`src/rtl/matrix_pkg.sv`:
```
`default_nettype none
// ============================================================================
// Module      : matrix_pkg
// Description : Shared constants and types for the matrix multiplier link:
//               matrix geometry, response-frame options and the framer's
//               state / byte-phase encodings.
// Revision    : 1.0 - initial release
// ============================================================================
package matrix_pkg;

  localparam int MATRIX_MAX_SIZE     = 10;
  localparam int MATRIX_DATA_WIDTH   = 8;
  localparam bit FRAME_SEND_CHECKSUM = 1'b1;

  typedef enum logic [2:0] {
    ST_IDLE      = 3'd0,
    ST_LOAD      = 3'd1,
    ST_SEND      = 3'd2,
    ST_WAIT_ACK  = 3'd3,
    ST_WAIT_DONE = 3'd4,
    ST_FINISH    = 3'd5
  } frame_state_t;

  // Which part of the response frame the byte pointer is on.
  typedef enum logic [1:0] {
    PH_HEADER = 2'd0,
    PH_ELEM   = 2'd1,
    PH_CSUM   = 2'd2
  } frame_phase_t;

  // Total bytes on the wire for an n x n result.
  function automatic int frame_len(input int n, input bit csum);
    return 1 + n * n + (csum ? 1 : 0);
  endfunction

endpackage
`default_nettype wire

```
`src/rtl/frame_byte_sel.sv`:
```
`default_nettype none
// ============================================================================
// Module      : frame_byte_sel
// Description : Combinational byte mux for the response frame. Picks the
//               header, element (row,col) of the snapshot, or the checksum.
// Ports       : i_snapshot - flattened result snapshot
//               i_size     - matrix dimension N (header payload)
//               i_row/i_col- element pointer
//               i_phase    - header / element / checksum
//               i_csum     - running checksum
//               o_byte     - selected byte
// Revision    : 1.0 - initial release
// ============================================================================
module frame_byte_sel
  import matrix_pkg::*;
#(
  parameter int MAX_SIZE   = MATRIX_MAX_SIZE,
  parameter int DATA_WIDTH = MATRIX_DATA_WIDTH
) (
  input  logic [MAX_SIZE*MAX_SIZE*DATA_WIDTH-1:0] i_snapshot,
  input  logic [3:0]                              i_size,
  input  logic [3:0]                              i_row,
  input  logic [3:0]                              i_col,
  input  frame_phase_t                            i_phase,
  input  logic [7:0]                              i_csum,
  output logic [7:0]                              o_byte
);

  localparam int C_ELEMS = MAX_SIZE * MAX_SIZE;
  localparam int C_IDX_W = $clog2(C_ELEMS);

  logic [DATA_WIDTH-1:0] w_elems [C_ELEMS];
  logic [C_IDX_W-1:0]    w_idx;

  for (genvar g = 0; g < C_ELEMS; g++) begin : g_elem
    assign w_elems[g] = i_snapshot[g*DATA_WIDTH +: DATA_WIDTH];
  end

  always_comb begin
    w_idx  = C_IDX_W'(i_row) * C_IDX_W'(MAX_SIZE) + C_IDX_W'(i_col);
    o_byte = '0;
    case (i_phase)
      PH_HEADER: o_byte = {4'b0000, i_size};
      // Guard keeps an out-of-range pointer from indexing past the array.
      PH_ELEM:   if (w_idx < C_IDX_W'(C_ELEMS)) o_byte = w_elems[w_idx];
      PH_CSUM:   o_byte = i_csum;
      default:   o_byte = '0;
    endcase
  end

endmodule
`default_nettype wire

```
`src/rtl/result_frame_tx.sv`:
```
`default_nettype none
// ============================================================================
// Module      : result_frame_tx
// Description : UART response framer. Snapshots the result matrix on start
//               and streams size byte, N*N elements (row-major) and an
//               optional XOR checksum through the uart_tx start/busy
//               handshake.
// Ports       : clk, rst            - baud clock, async active-high reset
//               start               - one-cycle frame request (IDLE only)
//               matrix_size, result - N and flattened C matrix
//               tx_busy             - uart_tx busy
//               tx_start, tx_data   - byte request to uart_tx
//               busy, done, size_err- frame status
// Revision    : 1.0 - initial release
// ============================================================================
module result_frame_tx
  import matrix_pkg::*;
#(
  parameter int MAX_SIZE      = MATRIX_MAX_SIZE,
  parameter int DATA_WIDTH    = MATRIX_DATA_WIDTH,
  parameter bit SEND_CHECKSUM = FRAME_SEND_CHECKSUM
) (
  input  logic                                   clk,
  input  logic                                   rst,
  input  logic                                   start,
  input  logic [3:0]                             matrix_size,
  input  logic [MAX_SIZE*MAX_SIZE*DATA_WIDTH-1:0] result,
  input  logic                                   tx_busy,
  output logic                                   tx_start,
  output logic [7:0]                             tx_data,
  output logic                                   busy,
  output logic                                   done,
  output logic                                   size_err
);

  frame_state_t                          r_state;
  frame_state_t                          w_state_nxt;
  frame_phase_t                          r_phase;
  logic [MAX_SIZE*MAX_SIZE*DATA_WIDTH-1:0] r_snapshot;
  logic [3:0]                            r_size;
  logic [3:0]                            r_row;
  logic [3:0]                            r_col;
  logic [7:0]                            r_csum;
  logic                                  r_size_err;

  logic w_size_bad;
  logic w_last_col;
  logic w_last_row;
  logic w_last_byte;

  assign w_size_bad = (r_size == 4'd0) || ({28'd0, r_size} > 32'(MAX_SIZE));
  assign w_last_col = (r_col == r_size - 4'd1);
  assign w_last_row = (r_row == r_size - 4'd1);
  // Final byte is the checksum, or the last element when no checksum is sent.
  assign w_last_byte = (r_phase == PH_CSUM) ||
                       ((r_phase == PH_ELEM) && w_last_row && w_last_col && !SEND_CHECKSUM);

  frame_byte_sel #(
    .MAX_SIZE   (MAX_SIZE),
    .DATA_WIDTH (DATA_WIDTH)
  ) u_byte_sel (
    .i_snapshot (r_snapshot),
    .i_size     (r_size),
    .i_row      (r_row),
    .i_col      (r_col),
    .i_phase    (r_phase),
    .i_csum     (r_csum),
    .o_byte     (tx_data)
  );

  assign size_err = r_size_err;

  always_comb begin
    w_state_nxt = r_state;
    tx_start    = 1'b0;
    busy        = 1'b0;
    done        = 1'b0;
    case (r_state)
      ST_IDLE: if (start) w_state_nxt = ST_LOAD;
      ST_LOAD: begin
        busy = 1'b1;
        if (w_size_bad)    w_state_nxt = ST_FINISH;
        else if (!tx_busy) w_state_nxt = ST_SEND;
      end
      ST_SEND: begin
        busy        = 1'b1;
        tx_start    = 1'b1;
        w_state_nxt = ST_WAIT_ACK;
      end
      ST_WAIT_ACK: begin
        busy = 1'b1;
        if (tx_busy) w_state_nxt = ST_WAIT_DONE;
      end
      ST_WAIT_DONE: begin
        busy = 1'b1;
        if (!tx_busy) w_state_nxt = w_last_byte ? ST_FINISH : ST_SEND;
      end
      ST_FINISH: begin
        done        = 1'b1;
        w_state_nxt = ST_IDLE;
      end
      default: w_state_nxt = ST_IDLE;
    endcase
  end

  always_ff @(posedge clk or posedge rst) begin
    if (rst) begin
      r_state    <= ST_IDLE;
      r_phase    <= PH_HEADER;
      r_snapshot <= '0;
      r_size     <= '0;
      r_row      <= '0;
      r_col      <= '0;
      r_csum     <= '0;
      r_size_err <= 1'b0;
    end else begin
      r_state <= w_state_nxt;
      case (r_state)
        ST_IDLE: begin
          if (start) begin
            r_snapshot <= result;
            r_size     <= matrix_size;
            r_size_err <= 1'b0;
          end
        end
        ST_LOAD: begin
          r_phase <= PH_HEADER;
          r_row   <= '0;
          r_col   <= '0;
          r_csum  <= '0;
          if (w_size_bad) r_size_err <= 1'b1;
        end
        ST_SEND: begin
          if (r_phase != PH_CSUM) r_csum <= r_csum ^ tx_data;
        end
        ST_WAIT_DONE: begin
          if (!tx_busy && !w_last_byte) begin
            case (r_phase)
              PH_HEADER: r_phase <= PH_ELEM;
              PH_ELEM: begin
                if (w_last_col) begin
                  r_col <= '0;
                  if (w_last_row) r_phase <= PH_CSUM;
                  else            r_row   <= r_row + 4'd1;
                end else begin
                  r_col <= r_col + 4'd1;
                end
              end
              default: r_phase <= r_phase;
            endcase
          end
        end
        default: ;
      endcase
    end
  end

endmodule
`default_nettype wire

```
`config.mk`:
```
export PLATFORM = asap7
export DESIGN_NAME = result_frame_tx
export DESIGN_NICKNAME = d
export VERILOG_FILES = /design/src/rtl/matrix_pkg.sv /design/src/rtl/frame_byte_sel.sv /design/src/rtl/result_frame_tx.sv
export SDC_FILE = /design/constraint.sdc
export NUM_CORES = 1
export LEC_CHECK = 0
export BUFFER_PORTS_ARGS = -buffer_cell BUFx4_ASAP7_75t_R
export CORE_ASPECT_RATIO = 0.8
export CORE_MARGIN = 1
export CORE_UTILIZATION = 58
export CORNER = WC
export DETAILED_ROUTE_END_ITERATION = 10
export GPL_TIMING_DRIVEN = 1
export PLACE_DENSITY = 0.83
export SYNTH_ARGS = -nofsm -noshare
export SYNTH_HDL_FRONTEND = slang
export SYNTH_SLANG_ARGS = --single-unit
export TNS_END_PERCENT = 5
```
`constraint.sdc`:
```
# times in ps, capacitances in fF
create_clock -name clk -period 9810 [get_ports clk]
set_input_delay 1962 -clock clk [delete_from_list [all_inputs] [get_ports clk]]
set_output_delay 1962 -clock clk [all_outputs]
set_load 1 [all_outputs]
```
`asap7_excerpts/config.mk`:
```
# From asap7/config.mk (excerpt)
# The design's config.mk overrides what is set with ?=.
export DONT_USE_CELLS          = *x1p*_ASAP7* *xp*_ASAP7*
export DONT_USE_CELLS          += SDF* ICG*
export PLACE_DENSITY ?= 0.60
export MIN_ROUTING_LAYER       ?= M2
export MIN_CLK_ROUTING_LAYER   ?= M4
export MAX_ROUTING_LAYER       ?= M7
```
`asap7_excerpts/tech.lef`:
```
# From asap7/lef/asap7_tech_1x_201209.lef (excerpt)
LAYER M2
  TYPE ROUTING ;
  DIRECTION HORIZONTAL ;
  WIDTH 0.018 ;
  PITCH 0.045 0.036 ;
END M2
LAYER M3
  TYPE ROUTING ;
  DIRECTION VERTICAL ;
  PITCH 0.036 ;
  WIDTH 0.018 ;
END M3
LAYER M4
  TYPE ROUTING ;
  DIRECTION HORIZONTAL ;
  PITCH 0.048 ;
  WIDTH 0.024 ;
END M4
LAYER M5
  TYPE ROUTING ;
  DIRECTION VERTICAL ;
  PITCH 0.048 ;
  WIDTH 0.024 ;
END M5
LAYER M6
  TYPE ROUTING ;
  DIRECTION HORIZONTAL ;
  PITCH 0.064 ;
  WIDTH 0.032 ;
END M6
LAYER M7
  TYPE ROUTING ;
  DIRECTION VERTICAL ;
  PITCH 0.064 ;
  WIDTH 0.032 ;
  TYPE ROUTING ;
  DIRECTION VERTICAL ;
END M7
# From asap7/lef/asap7sc7p5t_28_R_1x_220121a.lef (excerpt)
SITE asap7sc7p5t
  CLASS CORE ;
  SIZE 0.054 BY 0.270 ;
END asap7sc7p5t
```
`asap7_excerpts/setRC.tcl`:
```
# From asap7/setRC.tcl (excerpt)
# kohm/um and fF/um, for estimates until the routed wires are extracted.
set_layer_rc -layer M2 -resistance 4.62311E-02 -capacitance 1.84542E-01
set_layer_rc -layer M3 -resistance 3.63251E-02 -capacitance 1.53955E-01
set_layer_rc -layer M4 -resistance 2.03083E-02 -capacitance 1.89434E-01
set_layer_rc -layer M5 -resistance 1.93005E-02 -capacitance 1.71593E-01
set_layer_rc -layer M6 -resistance 1.18619E-02 -capacitance 1.76146E-01
set_layer_rc -layer M7 -resistance 1.25311E-02 -capacitance 1.47030E-01
set_wire_rc -signal -resistance 3.23151E-02 -capacitance 1.73323E-01
set_wire_rc -clock -resistance 5.13971E-02 -capacitance 1.44549E-01
```
`asap7_excerpts/cells.lib`:
```
/* Parts of the Liberty data used for synthesis and timing (excerpt, values as in the source). It
   holds, for a selection of cell families, the type with the most total area after synthesis of run
   1. Some cells of the worst setup path after synthesis of run 1 are included. Some of that path's
   arcs have their delay table, with only the index points near the path's slews and loads. All
   files have the units and conditions of the first. Other cells, attributes and tables are omitted.
   */
/* asap7/lib/NLDM/asap7sc7p5t_INVBUF_RVT_SS_nldm_220122.lib.gz */
library (asap7sc7p5t_INVBUF_RVT_SS_nldm_211120) {
  delay_model : table_lookup;
  capacitive_load_unit (1,ff);
  leakage_power_unit : "1pW";
  time_unit : "1ps";
  voltage_unit : "1V";
  nom_temperature : 100;
  nom_voltage : 0.63;
  operating_conditions (PVT_0P63V_100C) {
    process : 1;
    temperature : 100;
    voltage : 0.63;
  }
  lu_table_template (delay_template_7x7_x1) {
    variable_1 : input_net_transition;
    variable_2 : total_output_net_capacitance;
  }
  cell (BUFx2_ASAP7_75t_R) {
    area : 0.0729;
    leakage_power () {
      value : 1885.9;
    }
    pin (Y) {
      direction : output;
      function : "A";
    }
    pin (A) {
      direction : input;
      capacitance : 0.5065;
      rise_capacitance : 0.5065;
      fall_capacitance : 0.506375;
    }
  }
  cell (BUFx3_ASAP7_75t_R) {
    area : 0.08748;
    pin (Y) {
      direction : output;
      function : "A";
      timing () {
        related_pin : "A";
        timing_sense : positive_unate;
        timing_type : combinational;
        cell_rise (delay_template_7x7_x1) {
          index_1 ("40, 80");
          index_2 ("5.76, 11.52, 23.04");
          values ( \
            "44.2903, 56.9299, 81.7746", \
            "54.324, 67.0602, 91.8163" \
          );
        }
      }
    }
    pin (A) {
      direction : input;
      capacitance : 0.587707;
      rise_capacitance : 0.587656;
      fall_capacitance : 0.587707;
    }
  }
  cell (INVx1_ASAP7_75t_R) {
    area : 0.04374;
    pin (Y) {
      direction : output;
      function : "!A";
      timing () {
        related_pin : "A";
        timing_sense : negative_unate;
        timing_type : combinational;
        cell_fall (delay_template_7x7_x1) {
          index_1 ("160, 320");
          index_2 ("0.72, 1.44, 2.88");
          values ( \
            "32.7812, 43.8698, 60.0924", \
            "43.8774, 59.4999, 82.2933" \
          );
        }
      }
    }
    pin (A) {
      direction : input;
      capacitance : 0.578766;
      rise_capacitance : 0.578766;
      fall_capacitance : 0.578112;
    }
  }
}
/* asap7/lib/NLDM/asap7sc7p5t_OA_RVT_SS_nldm_211120.lib.gz */
library (asap7sc7p5t_OA_RVT_SS_nldm_211120) {
  cell (OA21x2_ASAP7_75t_R) {
    area : 0.10206;
    leakage_power () {
      value : 2495.68;
    }
    pin (Y) {
      direction : output;
      function : "(A1 * B) + (A2 * B)";
    }
    pin (A1) {
      direction : input;
      capacitance : 0.513005;
      rise_capacitance : 0.508331;
      fall_capacitance : 0.513005;
    }
    pin (A2) {
      direction : input;
      capacitance : 0.542924;
      rise_capacitance : 0.542924;
      fall_capacitance : 0.542145;
    }
    pin (B) {
      direction : input;
      capacitance : 0.531608;
      rise_capacitance : 0.531608;
      fall_capacitance : 0.525547;
    }
  }
}
/* asap7/lib/NLDM/asap7sc7p5t_SEQ_RVT_SS_nldm_220123.lib */
library (asap7sc7p5t_SEQ_RVT_SS_nldm_220123) {
  lu_table_template (delay_template_7x7) {
    variable_1 : input_net_transition;
    variable_2 : total_output_net_capacitance;
  }
  cell (DFFASRHQNx1_ASAP7_75t_R) {
    area : 0.37908;
    leakage_power () {
      value : 4004.39;
    }
    pin (QN) {
      direction : output;
      function : "IQN";
      timing () {
        related_pin : "CLK";
        timing_sense : non_unate;
        timing_type : rising_edge;
        cell_rise (delay_template_7x7) {
          index_1 ("5, 10");
          index_2 ("2.88, 5.76");
          values ( \
            "97.0244, 119.339", \
            "98.8772, 121.191" \
          );
        }
      }
    }
    pin (CLK) {
      direction : input;
      capacitance : 0.433982;
      rise_capacitance : 0.433982;
      fall_capacitance : 0.433396;
    }
    pin (D) {
      direction : input;
      capacitance : 0.527811;
      rise_capacitance : 0.527811;
      fall_capacitance : 0.521693;
    }
    pin (RESETN) {
      direction : input;
      capacitance : 0.704025;
      rise_capacitance : 0.704025;
      fall_capacitance : 0.701066;
    }
    pin (SETN) {
      direction : input;
      capacitance : 1.02641;
      rise_capacitance : 1.02641;
      fall_capacitance : 1.0259;
    }
    ff (IQN,IQNN) {
      clear : "!SETN";
      clocked_on : "CLK";
      next_state : "!D";
      preset : "!RESETN";
    }
  }
}
/* asap7/lib/NLDM/asap7sc7p5t_SIMPLE_RVT_SS_nldm_211120.lib.gz */
library (asap7sc7p5t_SIMPLE_RVT_SS_nldm_211120) {
  lu_table_template (delay_template_7x7_x1) {
    variable_1 : input_net_transition;
    variable_2 : total_output_net_capacitance;
  }
  cell (NAND2x1_ASAP7_75t_R) {
    area : 0.08748;
    leakage_power () {
      value : 1019.9;
    }
    pin (Y) {
      direction : output;
      function : "(!A) + (!B)";
    }
    pin (A) {
      direction : input;
      capacitance : 0.924899;
      rise_capacitance : 0.924899;
      fall_capacitance : 0.89242;
    }
    pin (B) {
      direction : input;
      capacitance : 0.924444;
      rise_capacitance : 0.924352;
      fall_capacitance : 0.924444;
    }
  }
  cell (OR2x2_ASAP7_75t_R) {
    area : 0.08748;
    leakage_power () {
      value : 1874.86;
    }
    pin (Y) {
      direction : output;
      function : "(A) + (B)";
    }
    pin (A) {
      direction : input;
      capacitance : 0.473034;
      rise_capacitance : 0.464643;
      fall_capacitance : 0.473034;
    }
    pin (B) {
      direction : input;
      capacitance : 0.486821;
      rise_capacitance : 0.486821;
      fall_capacitance : 0.485815;
    }
  }
  cell (OR3x1_ASAP7_75t_R) {
    area : 0.08748;
    pin (Y) {
      direction : output;
      function : "(A) + (B) + (C)";
      timing () {
        related_pin : "A";
        timing_sense : positive_unate;
        timing_type : combinational;
        cell_fall (delay_template_7x7_x1) {
          index_1 ("20, 40");
          index_2 ("0.72, 1.44");
          values ( \
            "43.2267, 48.7517", \
            "48.7704, 54.2611" \
          );
        }
      }
    }
    pin (A) {
      direction : input;
      capacitance : 0.549179;
      rise_capacitance : 0.549179;
      fall_capacitance : 0.548439;
    }
    pin (B) {
      direction : input;
      capacitance : 0.510903;
      rise_capacitance : 0.504309;
      fall_capacitance : 0.510903;
    }
    pin (C) {
      direction : input;
      capacitance : 0.511424;
      rise_capacitance : 0.50249;
      fall_capacitance : 0.511424;
    }
  }
}
```
Use of the excerpt's cells after synthesis of run 1
instances and area
  cell                           count  area of all instances (um2)
  DFFASRHQNx1                    826    313.120
  OA21x2                         870    88.792
  NAND2x1                        898    78.557
  BUFx2                          330    24.057
  OR2x2                          267    23.357
  OR3x1                          128    11.197
  INVx1                          235    10.279
  BUFx3                          27     2.362
  types not in the excerpt (30)  845    96.141
  all cells                      4426   647.862

Slew, load and delay along the worst setup path after synthesis of run 1
No wires, ideal clock.

start of the path
  kind = reg-to-output
  launch clock arrival = 0.0 ps

arcs
  cell         timing arc  edge in and out  slew at the input (ps)  output load (fF)  cell delay (ps)  output arrival (ps)
  DFFASRHQNx1  CLK to QN   rise to rise     0.0                     3.35              98.8             98.8
  BUFx3        A to Y      rise to rise     68.5                    7.09              54.4             153.2
  NOR2x1       B to Y      rise to fall     40.7                    1.40              25.7             178.8
  FAx1         CI to CON   fall to rise     25.3                    1.84              48.3             227.1
  FAx1         B to SN     rise to rise     86.3                    3.51              153.9            381.0
  INVx1        A to Y      rise to fall     174.6                   2.43              56.9             437.9
  BUFx2        A to Y      fall to fall     63.5                    5.00              57.3             495.2
  BUFx2        A to Y      fall to fall     33.2                    5.45              49.3             544.4
  BUFx2        A to Y      fall to fall     34.2                    6.01              51.1             595.5
  OR3x1        A to Y      fall to fall     36.8                    0.51              46.3             641.8
  AO21x1       A1 to Y     fall to fall     16.9                    0.53              31.8             673.6
  AO21x1       B to Y      fall to fall     13.6                    1.87              40.4             714.0
  AO32x1       A3 to Y     fall to fall     26.4                    0.51              48.5             762.5
  BUFx2        A to Y      fall to fall     16.6                    1.00              30.3             792.8

end of the path
  arrival time = 792.8 ps
  required time = 7848.0 ps
  slack = 7055.2 ps

==> results of run 1 <==
==> placed cells by master (no fill, tap or decap), drive strengths merged, types with 3 or more instances in the layout <==
cell type / count
BUF: 947
NAND2: 898
OA21: 870
DFFASRHQN: 826
TIEHI: 826
OA211: 280
OR2: 267
INV: 247
AND2: 172
AO21: 140
OR3: 128
AOI211: 31
AND3: 30
OAI21: 25
OA31: 25
AOI21: 17
NOR2: 15
AO221: 13
AO33: 13
XNOR2: 13
AND4: 12
AO211: 10
OR4: 8
AO32: 6
AO22: 5
XOR2: 5
OA33: 5
NAND3: 5
AOI221: 3
==> power breakdown <==
group          switching (uW)  internal [uW]  leakage [uW]  total [uW]
combinational             144            158          4.90         307
sequential               27.0            138          2.22         167
clock                    28.0           30.5         0.403        58.9
total                     199            327          7.53         534
==> through the flow <==
step,hold slack (ps),std cells,total power (uW)
global placement,100,6044,467
finish,101,6129,534
CTS,102,6127,528
global route,104,6129,547
detailed placement,101,6044,470
floorplan,98.9,5251,428
==> worst register-to-register path: cells and delay by family (launching register included) <==
| family | cells | stage delay [ps] |
|---|---|---|
| compound gates | 1 | 97 |
| buf+inv | 4 | 686 |
| flops | 1 | 134 |
| simple gates | 2 | 196 |
==> synth_stat cells (2+ instances only) <==
| cell type | instances | area (um^2) |
|---|---|---|
| OR2x2 | 267 | 23.4 |
| OAI22x1 | 2 | 0.292 |
| AOI21x1 | 17 | 1.98 |
| AO33x2 | 13 | 1.90 |
| AOI211x1 | 31 | 5.42 |
| OAI21x1 | 25 | 2.92 |
| NOR2x1 | 15 | 1.31 |
| AND2x2 | 172 | 15.0 |
| AO32x1 | 6 | 0.700 |
| XNOR2x2 | 12 | 1.92 |
| INVx1 | 235 | 10.3 |
| AO31x2 | 2 | 0.467 |
| AO21x1 | 140 | 12.2 |
| FAx1 | 2 | 0.408 |
| AO211x2 | 10 | 2.33 |
| AO22x1 | 5 | 0.656 |
| OA211x2 | 280 | 32.7 |
| BUFx4f | 2 | 0.233 |
| OR3x1 | 128 | 11.2 |
| BUFx2 | 330 | 24.1 |
| OA21x2 | 870 | 88.8 |
| AOI221x1 | 3 | 0.612 |
| XOR2x2 | 5 | 0.802 |
| AO221x1 | 13 | 1.90 |
| AND3x1 | 30 | 2.62 |
| OA31x2 | 25 | 5.47 |
| OA33x2 | 5 | 0.729 |
| AND4x1 | 12 | 1.22 |
| DFFASRHQNx1 | 826 | 313 |
| NAND3x1 | 5 | 0.802 |
| NAND2x1 | 898 | 78.6 |
| OR4x1 | 8 | 0.816 |
| BUFx3 | 27 | 2.36 |
==> final cells by class <==
class	instances	area (um^2)	share of cell area
Sequential cell	826	313	0.404
Multi-Input combinational cell	3005	298	0.384
Timing Repair Buffer	878	90.7	0.117
Tie cell	826	36.1	0.0466
Clock buffer	69	17.9	0.0231
Inverter	235	10.4	0.0134
Tap cell	276	8.05	0.0104
Clock inverter	14	1.72	0.00222
==> routing by layer <==
metal / global-route usage / up-vias / wire (um)
M1: - / 16800 / -
M6: 0 / 0 / 17
M3: 0.322 / 4934 / 8410
M2: 0.407 / 26700 / 5720
M5: 0.0436 / 18 / 891
M4: 0.0791 / 720 / 3460
M7: 0 / - / 0
==> registers in the layout (all words and copies together) (netlist names) <==
name / flops
r_snapshot: 800
r_csum: 8
r_col: 4
r_row: 4
r_size: 4
r_state: 3
r_phase: 2
size_err: 1
==> kinds of logic after synthesis <==
family | synth area share
adders and majority gates | 0.000833
other | 0.0000675
buffers and inverters | 0.0570
and+or+nand+nor | 0.208
AOI/OAI and AO/OA | 0.246
xor gates and xnor gates | 0.00448
DFF | 0.483
==> how the worst max path moves through the flow <==
| stage | from | cells after the start | end | slack, ps |
|---|---|---|---|---|
| 3_3_place_gp | r_row[0] | 12 | tx_data[2] | 6781 |
| 4_1_cts | r_row[0] | 12 | tx_data[2] | 6607 |
| 2_1_floorplan | rst | 1 | r_col[0] | 3771 |
| 5_1_grt | r_row[0] | 12 | tx_data[2] | 6569 |
| 6_report | r_row[1] | 12 | tx_data[5] | 6613 |
| 3_5_place_dp | r_row[1] | 12 | tx_data[2] | 6774 |
==> impl_metrics.env, run 1 <==
export IMPL_power_density_nw_per_um2=688
export IMPL_crit_arrival_ps=1235
export IMPL_die_h_um=31.9
export IMPL_tns_ps=0
export IMPL_cts_buffers=45
export IMPL_async_reset_ff_frac=1.00
export IMPL_drtIter0Drc=1713
export IMPL_max_cap_viol_count=0
export IMPL_final_nets=6627
export IMPL_die_x_um=39.4
export IMPL_core_area_um2=1110
export IMPL_nFillCells=5520
export IMPL_fmaxAchievable_mhz=313
export IMPL_skew_ps=20.9
export IMPL_min_path_cells=2
export IMPL_design_area_um2=776
export IMPL_slowest_delay_ps=158
export IMPL_min_from="r_snapshot[633]"
export IMPL_end_kind="output pin"
export IMPL_drt_pass1_iterations=4
export IMPL_ys_types=38
export IMPL_dpl_worst_slack_ps=6774
export IMPL_path_cells="INVx1, FAx1, FAx1, INVx3, NAND2x1, OR3x1, AND2x2, OA211x2, AO211x2, OA31x2, AO32x1, BUFx4"
export IMPL_clkSinkCount=826
export IMPL_crit_fanout=40
export IMPL_worstSetupPathType="reg -> out"
export IMPL_postLayoutSetupSlackWorst_ps=6613
export IMPL_cts_tree="built"
export IMPL_postCtsSetupBuffers=0
export IMPL_synthCells=4426
export IMPL_grt_pass1_vias=42800
export IMPL_cts_root_buffer_cell="BUFx8"
export IMPL_setup_viol=0
export IMPL_syn_area_per_cell_um2=0.146
export IMPL_synth_area_um2=648
export IMPL_clock_tree_buffer_depth=3
export IMPL_fin_util=0.700
export IMPL_yosysSeqAreaShare=0.483
export IMPL_cpMostUsedCell="FAx1"
export IMPL_hold_class="reg -> reg"
export IMPL_postCtsHoldBufs=0
export IMPL_grt_pass1_wl_um=26500
export IMPL_dp_hpwl_um=13500
export IMPL_ys_warn_count=1
export IMPL_final_hold_violation_count=0
export IMPL_rsz0062_at_grt="false"
export IMPL_critical_path_buf_inv_count=3
export IMPL_htreeDepth=2
export IMPL_worst_pin_slew_ps=304
export IMPL_worstReg2RegEnd="r_snapshot[604]"
export IMPL_gp_congestion=0.602
export IMPL_r2r_start="r_state[0]"
export IMPL_drt_total_wl_um=18500
export IMPL_holdPathEnd="r_snapshot[633]"
export IMPL_r2r_cells=7
export IMPL_final_layout_size_suffix_gt1_frac=0.449
export IMPL_placed_area_um2=755
export IMPL_final_max_slew_viol_count=0
export IMPL_num_io_pins=820
export IMPL_dr_total_vias=49200
export IMPL_start_util=0.585
export IMPL_area_growth_pct=19.8
export IMPL_startpoint_type="register"
export IMPL_relSlewSlack=0.0510
export IMPL_n_antenna_cell=0
export IMPL_critPathTopFamily="simple AND/OR/NAND/NOR gates"
export IMPL_regToRegSetupSlack_ps=8660
export IMPL_grt_use_total=0.171
export IMPL_die_area_um2=1260
export IMPL_overflow=0
export IMPL_vias_per_cell=8.02
export IMPL_post_route_drc_count=0
export IMPL_min_period_ps=3197
export IMPL_p_leak_uw=7.53
export IMPL_cts_resized=0
export IMPL_yosys_register_bits=826
export IMPL_outcome="complete, no violations"
export IMPL_crit_required_ps=7848
export IMPL_wl_per_cell_um=3.02
export IMPL_port_buffers=819
export IMPL_ir_worst_vdd_uv=357
export IMPL_rows=110
export IMPL_path_clk_slew_ps=26
export IMPL_grt_max_degree=116
export IMPL_ant_nets=0
export IMPL_crit_slowest_cell="FAx1"
export IMPL_post_route_period_util=0.326
export IMPL_clock_latency_ps=153
export IMPL_ys_flop_type="DFFASRHQNx1"
No activity file was read; power rests on OpenSTA's default activity.
==> run 2: changes to the inputs <==
clock period = 3060 ps   (was 9810 ps; I/O delays follow)
==> run 2 against run 1 <==
Hold slack about the same. Non-clock buffer count increased by 2. Via count decreased by 0.33%. Sequential power increased to 3.2 times the previous value. Core utilization decreased by 0.13 points. Register-to-register slack got worse by 6800 ps. Clock skew decreased by 3.5 ps. Final area decreased by 0.19%. Largest cell class unchanged.
==> impl_metrics.env, run 2 (synthesis gave the netlist of run 1 again) <==
export IMPL_grt_pass1_wl_um=26600
export IMPL_grt_max_degree=89
export IMPL_cts_buffers=45
export IMPL_ant_nets=0
export IMPL_relSlewSlack=0.000448
export IMPL_min_period_ps=2010
export IMPL_critPathTopFamily="buffers and inverters"
export IMPL_drt_total_wl_um=18500
export IMPL_clock_tree_buffer_depth=3
export IMPL_path_clk_slew_ps=25
export IMPL_worstSetupPathType="reg -> out"
export IMPL_clock_latency_ps=151
export IMPL_wl_per_cell_um=3.02
export IMPL_max_cap_viol_count=0
export IMPL_final_hold_violation_count=0
export IMPL_final_cell_mix="NAND2x1, OA21x2, DFFASRHQNx1, TIEHIx1, BUFx4"
export IMPL_startpoint_type="register"
export IMPL_vias_per_cell=8.00
export IMPL_skew_ps=17.4
export IMPL_final_nets=6629
export IMPL_rsz0062_at_grt="false"
export IMPL_worst_pin_slew_ps=320
export IMPL_clkSinkCount=826
export IMPL_total_power_uw=1690
export IMPL_area_growth_pct=19.5
export IMPL_crit_arrival_ps=1398
export IMPL_slowest_delay_ps=163
export IMPL_postCtsSetupBuffers=0
export IMPL_start_util=0.585
export IMPL_critical_path_buf_inv_count=4
export IMPL_hold_class="reg -> reg"
export IMPL_m2Wirelength_um=5710
export IMPL_whs_ps=101
export IMPL_nFillCells=5538
export IMPL_final_common_cell="NAND2x1"
export IMPL_dr_total_vias=49000
export IMPL_final_layout_size_suffix_gt1_frac=0.449
export IMPL_postLayoutSetupSlackWorst_ps=1050
export IMPL_die_x_um=39.4
export IMPL_htreeDepth=2
export IMPL_crit_required_ps=2448
export IMPL_core_area_um2=1110
export IMPL_end_kind="output pin"
export IMPL_fmaxAchievable_mhz=497
export IMPL_post_route_period_util=0.657
export IMPL_final_cells=6129
export IMPL_cts_resized=0
export IMPL_die_h_um=31.9
export IMPL_port_buffers=819
export IMPL_tns_ps=0
export IMPL_grt_use_total=0.172
export IMPL_regArea_um2=313
export IMPL_path_cells="XOR2x2, BUFx5, BUFx5, BUFx3, NAND2x1, OA211x2, OA33x2, OA211x2, OR3x1, AO33x2, AO21x1, BUFx4"
export IMPL_largest_register_ffs=800
export IMPL_crit_slowest_cell="DFFASRHQNx1"
export IMPL_multi_input_area_um2=298
export IMPL_ir_worst_vdd_uv=1090
export IMPL_power_density_nw_per_um2=2190
export IMPL_outcome="complete, no violations"
export IMPL_die_area_um2=1260
export IMPL_largest_register="r_snapshot"
export IMPL_crit_fanout=80
export IMPL_wl_m3_um=8300
export IMPL_drt_pass1_iterations=6
export IMPL_top_regs="r_snapshot: 800 flops, r_csum: 8 flops"
export IMPL_rows=110
export IMPL_drtIter0Drc=1730
export IMPL_setup_viol=0
export IMPL_gp_congestion=0.620
export IMPL_grt_pass1_vias=42700
export IMPL_n_antenna_cell=0
export IMPL_post_route_drc_count=0
export IMPL_num_io_pins=820
export IMPL_cts_tree="built"
export IMPL_p_leak_uw=7.50
export IMPL_dp_hpwl_um=13600
export IMPL_overflow=0
export IMPL_cts_root_buffer_cell="BUFx8"
export IMPL_wl_m4_um=3470
export IMPL_place_inst=6048
export IMPL_dpl_worst_slack_ps=1267
export IMPL_postCtsHoldBufs=0
export IMPL_final_max_slew_viol_count=0
[run 2: cell count changes in the layout (fill, tap and decap cells not counted), sizes merged]
cell     delta
BUF         +3
CKINVDC     -2
INV         -1
[run 2: per-stage QoR]
step           area, um^2  utilization
5_1_grt               774        0.699
4_1_cts               774        0.699
2_1_floorplan         684            -
6_report              774        0.699
3_5_place_dp          755        0.682
3_3_place_gp          755        0.682
[run 2: layout make-up]
cell class / count / share of cell area
Clock inverter: 11 / 0.00130
Timing Repair Buffer: 880 / 0.116
Tie cell: 826 / 0.0467
Inverter: 235 / 0.0135
Clock buffer: 70 / 0.0232
Tap cell: 276 / 0.0104
Multi-Input combinational cell: 3005 / 0.385
Sequential cell: 826 / 0.404
[run 2: worst reg2reg max path, delay by kind of cell, from the launching register on]
kind,cells,stage delay (ps)
AOI/OAI and AO/OA,6,302
buffers and inverters,3,499
DFF,1,163
xor gates and xnor gates,1,158
and+or+nand+nor,2,86
[run 2: where the power goes]
group | internal (uW) | switching, uW
Sequential | 443 | 85.3
Combinational | 506 | 466
Clock | 97.3 | 88.0
Total | 1050 | 640
[run 2: path summary, 6_finish.rpt]
path | slack, ps | end | start | cells after the start
setup reg to reg | 1812 | r_csum[7] | r_row[0] | 12
hold reg to reg | 101 | r_snapshot[622] | r_snapshot[622] | 2
min in group asynchronous | 510 | r_snapshot[756] | rst | 2
max in group asynchronous | 1952 | r_snapshot[557] | rst | 5
hold / removal | 101 | r_snapshot[622] | r_snapshot[622] | 2
setup / recovery | 1050 | tx_data[7] | r_row[0] | 12
[run 2: routing by layer]
layer / global-route usage / vias up / part of all wire
M3: 0.316 / 4858 / 0.45
M5: 0.0491 / 26 / 0.054
M6: 0.00249 / 2 / 0.0020
M2: 0.412 / 26600 / 0.31
M7: 0.000716 / - / 0.00049
M4: 0.0775 / 744 / 0.19
M1: - / 16800 / -
==> run 3: changes to the inputs <==
CORE_UTILIZATION = 52   (was 58)
PLACE_DENSITY = 0.79   (was 0.83)
clock period = 1805 ps   (was 3060 ps; I/O delays follow)
==> run 3 against run 2 <==
Non-clock buffer count increased by 10. First-iteration DRC count decreased by 16%. Largest power group unchanged. Via count about the same. Count of clock-buffer cells in the layout increased by 7. Largest cell class unchanged.
==> impl_metrics.env, run 3 (synthesis gave the netlist of run 1 again) <==
export IMPL_outcome="complete, no violations"
export IMPL_min_period_ps=1622
export IMPL_final_layout_size_suffix_gt1_frac=0.450
export IMPL_drt_total_wl_um=18900
export IMPL_dr_total_vias=49000
export IMPL_final_max_slew_viol_count=0
export IMPL_final_hold_violation_count=0
export IMPL_crit_fanout=40
export IMPL_postCtsSetupBuffers=0
export IMPL_total_power_uw=2870
export IMPL_gp_congestion=0.597
export IMPL_postCtsHoldBufs=0
export IMPL_num_io_pins=820
export IMPL_drt_pass1_iterations=5
export IMPL_start_util=0.525
export IMPL_ant_nets=0
export IMPL_fmaxAchievable_mhz=617
export IMPL_skew_ps=16.6
export IMPL_final_common_cell="NAND2x1"
export IMPL_crit_required_ps=1444
export IMPL_end_kind="output pin"
export IMPL_rsz0062_at_grt="false"
export IMPL_top_regs="r_snapshot: 800 flops, r_csum: 8 flops"
export IMPL_final_nets=6640
export IMPL_rows=116
export IMPL_largest_register="r_snapshot"
export IMPL_whs_ps=101
export IMPL_post_route_period_util=0.898
export IMPL_htreeDepth=2
export IMPL_relSlewSlack=0.0132
export IMPL_clock_tree_buffer_depth=3
export IMPL_hold_class="reg -> reg"
export IMPL_post_route_drc_count=0
export IMPL_clock_latency_ps=153
export IMPL_setup_viol=0
export IMPL_cts_resized=0
export IMPL_port_buffers=819
export IMPL_worst_pin_slew_ps=316
export IMPL_path_clk_slew_ps=25
export IMPL_final_cell_mix="NAND2x1, OA21x2, DFFASRHQNx1, TIEHIx1, BUFx4"
export IMPL_overflow=0
export IMPL_grt_pass1_vias=42700
export IMPL_drtIter0Drc=1445
export IMPL_cts_root_buffer_cell="BUFx8"
export IMPL_die_x_um=41.5
export IMPL_wl_per_cell_um=3.06
export IMPL_setup_worst_path_start="r_row[1]"
export IMPL_cts_buffers=46
export IMPL_max_cap_viol_count=0
export IMPL_clkSinkCount=826
export IMPL_grt_use_total=0.158
export IMPL_worstSetupPathType="reg -> out"
export IMPL_grt_pass1_wl_um=26800
export IMPL_cts_tree="built"
export IMPL_tns_ps=0
export IMPL_die_h_um=33.6
export IMPL_die_area_um2=1390
export IMPL_core_area_um2=1230
export IMPL_r2r_start="r_row[1]"
export IMPL_area_growth_pct=19.8
export IMPL_largest_register_ffs=800
export IMPL_grt_max_degree=139
export IMPL_dp_hpwl_um=13900
export IMPL_p_leak_uw=7.53
export IMPL_vias_per_cell=7.96
export IMPL_ir_worst_vdd_uv=1580
export IMPL_crit_arrival_ps=1261
export IMPL_min_from="r_snapshot[202]"
export IMPL_power_density_nw_per_um2=3700
export IMPL_startpoint_type="register"
export IMPL_n_antenna_cell=0
-- run 3: per-stage QoR --
| stage | setup WS (ps) | cell area [um^2] | util | std cells |
|---|---|---|---|---|
| 2_1_floorplan | 100 | 684 | - | 5251 |
| 3_3_place_gp | 385 | 757 | 0.613 | 6073 |
| 3_5_place_dp | 371 | 757 | 0.613 | 6073 |
| 4_1_cts | 202 | 776 | 0.629 | 6158 |
| 5_1_grt | 142 | 776 | 0.629 | 6158 |
| 6_report | 183 | 776 | 0.629 | 6158 |
-- run 3: area by class of cell --
| type | instances | area [um^2] |
|---|---|---|
| tie | 826 | 36.1 |
| timing repair buffer | 890 | 91.0 |
| sequential | 826 | 313 |
| fill | 6348 | 458 |
| tap | 291 | 8.49 |
| clock buffer | 77 | 18.7 |
| inverter | 235 | 10.5 |
| clock inverter | 8 | 0.700 |
| multi-input combinational | 3005 | 298 |
-- run 3: final timing paths --
| check | cells after the start | end | slack, ps |
|---|---|---|---|
| min reg2reg | 2 | r_snapshot[202] | 101 |
| min in group asynchronous | 2 | r_snapshot[429] | 251 |
| min | 2 | r_snapshot[202] | 101 |
| max reg2reg | 13 | r_csum[5] | 705 |
| max in group asynchronous | 4 | r_snapshot[128] | 1086 |
| max | 13 | tx_data[5] | 183 |
-- run 3: report_power, final --
part	switching, uW	internal, uW
Combinational	795	859
Sequential	139	751
Clock	149	169
Total	1080	1780
-- run 3: worst max-delay path: stages, from the launching register on --
cell and delay (ps):
DFFASRHQNx1 143, INVx1 71, FAx1 54, FAx1 142, BUFx5 74, INVx3 119
NAND2x1 125, OR3x1 71, AND2x2 31, OA211x2 56, AO211x2 41, OA31x2 51
AO32x1 58, BUFx4 48
-- run 3: per-layer routing --
metal  vias up  share of wire  routed length (um)  global-route usage
M3        4256           0.48                9060               0.316
M5          10          0.062                1180              0.0534
M6           0         0.0011                  21             0.00124
M1       16800              -                   -                   -
M7           -              0                   0                   0
M2       27200           0.32                5970               0.362
M4         791           0.14                2640              0.0477
